`src/rtl/lock_code_controller.sv`:
```
// rtl/lock_code_controller.sv - DigiLock code memory access master with verify scan and failed-attempt lockout
module lock_code_controller #(
  parameter int MAX_FAILS      = 3,
  parameter int LOCKOUT_CYCLES = 1000
) (
  input  logic        clk,
  input  logic        reset,
  input  logic        cmd_valid,
  output logic        cmd_ready,
  input  logic        cmd_op,
  input  logic [1:0]  cmd_slot,
  input  logic [15:0] cmd_code,
  output logic        busy,
  output logic        done,
  output logic        match,
  output logic [1:0]  match_slot,
  output logic        locked,
  output logic [1:0]  mem_idx,
  output logic        mem_wr,
  output logic        mem_enable,
  output logic [15:0] mem_wdata,
  input  logic [15:0] mem_rdata
);

  localparam int FW = $clog2(MAX_FAILS + 1);
  localparam int LW = $clog2(LOCKOUT_CYCLES + 1);
  localparam logic [FW-1:0] FAIL_LIMIT = FW'(MAX_FAILS);
  localparam logic [LW-1:0] LOCK_LOAD  = LW'(LOCKOUT_CYCLES);

  typedef enum logic [2:0] {
    S_IDLE,
    S_WRITE,
    S_READ,
    S_DONE,
    S_LOCKED
  } state_t;

  state_t        r_state;
  state_t        w_next;
  logic          r_op;
  logic [1:0]    r_slot;
  logic [15:0]   r_code;
  logic [1:0]    r_scan;
  logic [FW-1:0] r_fail_cnt;
  logic [LW-1:0] r_lock_cnt;
  logic          r_match;
  logic [1:0]    r_match_slot;
  logic          w_hit;
  logic [FW-1:0] w_fail_inc;
  logic          w_lock_now;

  // A zero candidate never matches, so empty (zero) slots can never report a hit.
  assign w_hit      = (mem_rdata == r_code) && (r_code != 16'h0000);
  assign w_fail_inc = r_fail_cnt + FW'(1);
  assign w_lock_now = !r_op && !r_match && (w_fail_inc == FAIL_LIMIT);

  assign match      = r_match;
  assign match_slot = r_match_slot;

  // State register.
  always_ff @(posedge clk) begin
    if (reset) r_state <= S_IDLE;
    else       r_state <= w_next;
  end

  // Next-state decode plus all status and memory-bus outputs decoded from the state.
  always_comb begin
    w_next     = r_state;
    cmd_ready  = 1'b0;
    busy       = 1'b1;
    done       = 1'b0;
    locked     = 1'b0;
    mem_enable = 1'b0;
    mem_wr     = 1'b0;
    mem_idx    = 2'd0;
    mem_wdata  = 16'h0000;
    case (r_state)
      S_IDLE: begin
        cmd_ready = 1'b1;
        busy      = 1'b0;
        if (cmd_valid) w_next = cmd_op ? S_WRITE : S_READ;
      end
      S_WRITE: begin
        mem_enable = 1'b1;
        mem_wr     = 1'b1;
        mem_idx    = r_slot;
        mem_wdata  = r_code;
        w_next     = S_DONE;
      end
      S_READ: begin
        mem_enable = 1'b1;
        mem_idx    = r_scan;
        if (w_hit || (r_scan == 2'd3)) w_next = S_DONE;
      end
      S_DONE: begin
        done   = 1'b1;
        w_next = w_lock_now ? S_LOCKED : S_IDLE;
      end
      S_LOCKED: begin
        locked = 1'b1;
        if (r_lock_cnt == LW'(1)) w_next = S_IDLE;
      end
      default: w_next = S_IDLE;
    endcase
  end

  // Command latch, scan pointer, verify result, failure count and lockout timer.
  always_ff @(posedge clk) begin
    if (reset) begin
      r_op         <= 1'b0;
      r_slot       <= 2'd0;
      r_code       <= 16'h0000;
      r_scan       <= 2'd0;
      r_fail_cnt   <= '0;
      r_lock_cnt   <= '0;
      r_match      <= 1'b0;
      r_match_slot <= 2'd0;
    end else begin
      case (r_state)
        S_IDLE: begin
          if (cmd_valid) begin
            r_op   <= cmd_op;
            r_slot <= cmd_slot;
            r_code <= cmd_code;
            r_scan <= 2'd0;
          end
        end
        S_READ: begin
          if (w_hit) begin
            r_match      <= 1'b1;
            r_match_slot <= r_scan;
          end else if (r_scan == 2'd3) begin
            r_match      <= 1'b0;
            r_match_slot <= 2'd0;
          end else begin
            r_scan <= r_scan + 2'd1;
          end
        end
        S_DONE: begin
          // STORE leaves the verify result and the failure count untouched.
          if (!r_op) begin
            if (r_match) begin
              r_fail_cnt <= '0;
            end else begin
              if (r_fail_cnt != FAIL_LIMIT) r_fail_cnt <= w_fail_inc;
              if (w_lock_now) r_lock_cnt <= LOCK_LOAD;
            end
          end
        end
        S_LOCKED: begin
          r_lock_cnt <= r_lock_cnt - LW'(1);
          if (r_lock_cnt == LW'(1)) r_fail_cnt <= '0;
        end
        default: ;
      endcase
    end
  end

endmodule

```
`config.mk`:
```
export PLATFORM = ihp-sg13g2
export DESIGN_NAME = lock_code_controller
export DESIGN_NICKNAME = d
export VERILOG_FILES = /design/src/rtl/lock_code_controller.sv
export SDC_FILE = /design/constraint.sdc
export NUM_CORES = 1
export LEC_CHECK = 0
export ABC_AREA = 1
export BUFFER_PORTS_ARGS = -buffer_cell sg13g2_buf_4
export CORE_MARGIN = 30
export CORE_UTILIZATION = 30
export CTS_CLUSTER_DIAMETER = 100
export DETAILED_ROUTE_END_ITERATION = 10
export GPL_ROUTABILITY_DRIVEN = 0
export HOLD_SLACK_MARGIN = 0.1
export SYNTH_ARGS = -nofsm -noshare
export SYNTH_HDL_FRONTEND = slang
export SYNTH_SLANG_ARGS = --single-unit
export TNS_END_PERCENT = 50
```
`constraint.sdc`:
```
create_clock -name clk -period 1 [get_ports clk]
set_input_delay 0.2 -clock clk [delete_from_list [all_inputs] [get_ports clk]]
set_output_delay 0.2 -clock clk [all_outputs]
set_load 0.01 [all_outputs]
```
==> results.sh <==
export IMPL_status="finished with violations"
export IMPL_violations="setup timing"
export IMPL_startpoint_type="register"
export IMPL_ir_worst_vdd_v=0.00542
export IMPL_cts_root_buf="buf_4"
export IMPL_synth_distinct_cells=26
export IMPL_maxSlewHeadroom=0.927
export IMPL_cp_max_fo=4
export IMPL_final_util=0.480
export IMPL_num_vias=2315
export IMPL_multi_input_area_um2=2020
export IMPL_total_power_mw=4.44
export IMPL_yosysTopAreaCell="dfrbpq_1"
export IMPL_crit_chain="buf_2 > nor3_2 > buf_2 > a21o_1 > buf_8"
export IMPL_worstHoldPathType="input pin to register"
export IMPL_ant_nets=0
export IMPL_track_usage=0.0440
export IMPL_power_density_nw_per_um2=674
export IMPL_setup_viol=54
export IMPL_drv_slew=0
export IMPL_clk_latency_ns=0.23
export IMPL_syn_to_final_growth_pct=58.7
export IMPL_seqCellArea_um2=1930
export IMPL_drt_iter0_markers=77
export IMPL_ys_ff_latch=39
export IMPL_critical_path_class="register to output pin"
export IMPL_synth_top_area_frac=0.460
export IMPL_synth_area_top_cells="dfrbpq_1, a21oi_1, nor2_1, o21ai_1, nand2_1"
export IMPL_crit_family="buffers and inverters"
export IMPL_start_util=0.302
export IMPL_rows=31
export IMPL_syn_avg_cell_area_um2=14.0
export IMPL_ys_seq_area_frac=0.460
export IMPL_r2r_slack_ns=-0.10
export IMPL_grt_remaining_overflow=0
export IMPL_layout_drive_gt1_share=0.371
export IMPL_clkTransAtPathRegs_ns=0.04
export IMPL_synth_compound_area_share=0.157
export IMPL_num_nets_final=516
export IMPL_antenna_found_initial=0
export IMPL_die_area_um2=31600
export IMPL_synth_warnings=1
export IMPL_netlist_instances=296
export IMPL_synth_top_flop_cell="dfrbpq_1"
export IMPL_crit_required_ns=0.80
export IMPL_finalCritPeriodShare=1.19
export IMPL_worst_slew_pin_slew_ns=0.183
export IMPL_yosys_area_share_simple=0.235
export IMPL_grt_pass1_vias=2504
export IMPL_cp_common_cell="buf_2"
export IMPL_drc=0
export IMPL_slowest_delay_ns=0.20
export IMPL_wl_mm=10.3
export IMPL_setup_ws_ns=-0.194
export IMPL_syn_area_um2=4150
export IMPL_cts_tree="done"
export IMPL_htree_levels=3
export IMPL_clk_path_buf_depth=2
export IMPL_cts_sinks=39
export IMPL_fillers=838
export IMPL_synth_xor_area_share=0.0594
export IMPL_via_per_inst=4.85
export IMPL_fp_dieW_um=178
export IMPL_hold_worst_slack_ns=0.137
export IMPL_grt_max_degree=9
export IMPL_rsz0062_at_grt="true"
export IMPL_core_area_um2=13700
export IMPL_critPathBufInv=3
export IMPL_ioPinCount=65
export IMPL_die_h_um=178
export IMPL_cp_slowest_cell="dfrbpq_2"
export IMPL_max_freq_ghz=0.838
export IMPL_diodes=0
export IMPL_synth_comb_area_leader="simple AND/OR/NAND/NOR gates"
export IMPL_drv_fanout=0
export IMPL_worstPathArrival_ns=0.99
export IMPL_cap_violations=0
export IMPL_grt_first_pass_wirelength_mm=15.5
export IMPL_n_tap_cell=0
export IMPL_fin_worst_skew_ns=0.00633
export IMPL_holdBufCountCts=0
export IMPL_dp_hpwl_mm=8.40
export IMPL_p_leak_nw=494
export IMPL_portBuffers=64
export IMPL_hold_violations=0
export IMPL_numCtsBuffers=9
export IMPL_period_needed_ns=1.19
export IMPL_wl_metal4_um=49
export IMPL_wl_metal3_mm=4.97
export IMPL_drt_pass1_iter_count=4
export IMPL_post_synth_mux_area_share=0
export IMPL_end_kind="output pin"
export IMPL_metal2_length_mm=5.28
export IMPL_routedWlPerCell_um=21.6
[per-stage QoR]
| stage | setup TNS [ns] | setup WS, ns | cell area, um^2 | std cells |
|---|---|---|---|---|
| after floorplan | -0.00675 | -0.00675 | 4430 | 334 |
| after global placement | -0.519 | -0.101 | 5750 | 444 |
| after detailed placement | -0.897 | -0.120 | 5750 | 444 |
| after CTS | -5.95 | -0.227 | 6310 | 465 |
| after global routing | -10.11 | -0.284 | 6590 | 477 |
| final | -5.38 | -0.194 | 6590 | 477 |
[flip-flops by register name, summed over array words and instances, names as in the netlist]
| register | count |
|---|---|
| r_code | 16 |
| r_scan | 2 |
| r_fail_cnt | 2 |
| match_slot | 2 |
| r_op | 1 |
| r_state | 3 |
| match | 1 |
| r_slot | 2 |
| r_lock_cnt | 10 |
[where the power goes]
group / switching, mW / total [mW] / internal (mW)
logic: 0.581 / 1.33 / 0.749
registers: 0.0799 / 2.41 / 2.33
clock network: 0.364 / 0.697 / 0.333
[area by class of cell]
type	count	area share
tie	39	0.0430
multi-input combinational	201	0.306
clock buffer	9	0.0198
inverter	45	0.0419
clock inverter	1	0.000826
timing repair buffer	143	0.296
sequential	39	0.293
[cell usage after synthesis (5+ instances only)]
cell / number
nand2_1: 34
inv_2: 6
o21ai_1: 29
nor3_1: 5
dfrbpq_1: 39
xnor2_1: 13
nor2_1: 41
nor2_2: 5
a21oi_1: 34
nand3_1: 10
inv_1: 39
[metal layers]
layer	up-vias	global-route usage	share of wire
Metal2	994	0.0985	0.51
Metal4	0	0	0.0048
Metal1	1305	-	-
Metal5	-	0	0
Metal3	16	0.0794	0.48
[placed cells by master, fill, tap and decap left out]
cell / n
nand2_1: 26
nand2b_1: 2
nand2_2: 12
inv_2: 11
a221oi_1: 3
nor2b_2: 3
a21oi_1: 32
buf_4: 59
a21oi_2: 2
nand4_1: 3
dfrbpq_2: 10
buf_8: 30
nor2b_1: 3
nor3_1: 4
nand3_1: 10
nor2_2: 30
a21o_1: 3
o21ai_1: 29
inv_4: 2
xor2_1: 4
xnor2_1: 13
tiehi: 39
buf_2: 11
buf_1: 51
dfrbpq_1: 29
nand2b_2: 1
buf_16: 1
nor2_1: 16
inv_1: 33
nor4_2: 1
nor3_2: 4
[logic make-up after synthesis]
kind of cell	after synthesis
buffers and inverters	55
other	1
xor gates and xnor gates	17
AOI/OAI and AO/OA	69
and+or+nand+nor	115
DFF	39
[repair_timing]
item / in CTS / in global routing
pin swaps: 12 / 22
resized for setup: 66 / 36
setup buffers: 11 / 13
setup endpoints to repair: 41 / 61
[worst reg2reg max path, stage delays in order (launching register included)]
cell	delay [ns]
dfrbpq_2	0.21
xnor2_1	0.10
nand2_1	0.09
nor2_2	0.07
nand2_2	0.06
nor2_2	0.08
nand2_2	0.06
nand3_1	0.05
buf_4	0.11
nand2_2	0.06
nand2_2	0.03
nor2b_1	0.08
[path summary, 6_finish.rpt]
check | from | end | depth (start not counted)
max | r_state[2] | mem_idx[0] | 5
min | reset | r_lock_cnt[3] | 2
max reg2reg | r_code[12] | r_scan[0] | 11
min reg2reg | r_slot[1] | r_slot[1] | 2
(Power assumes the default switching activity.)
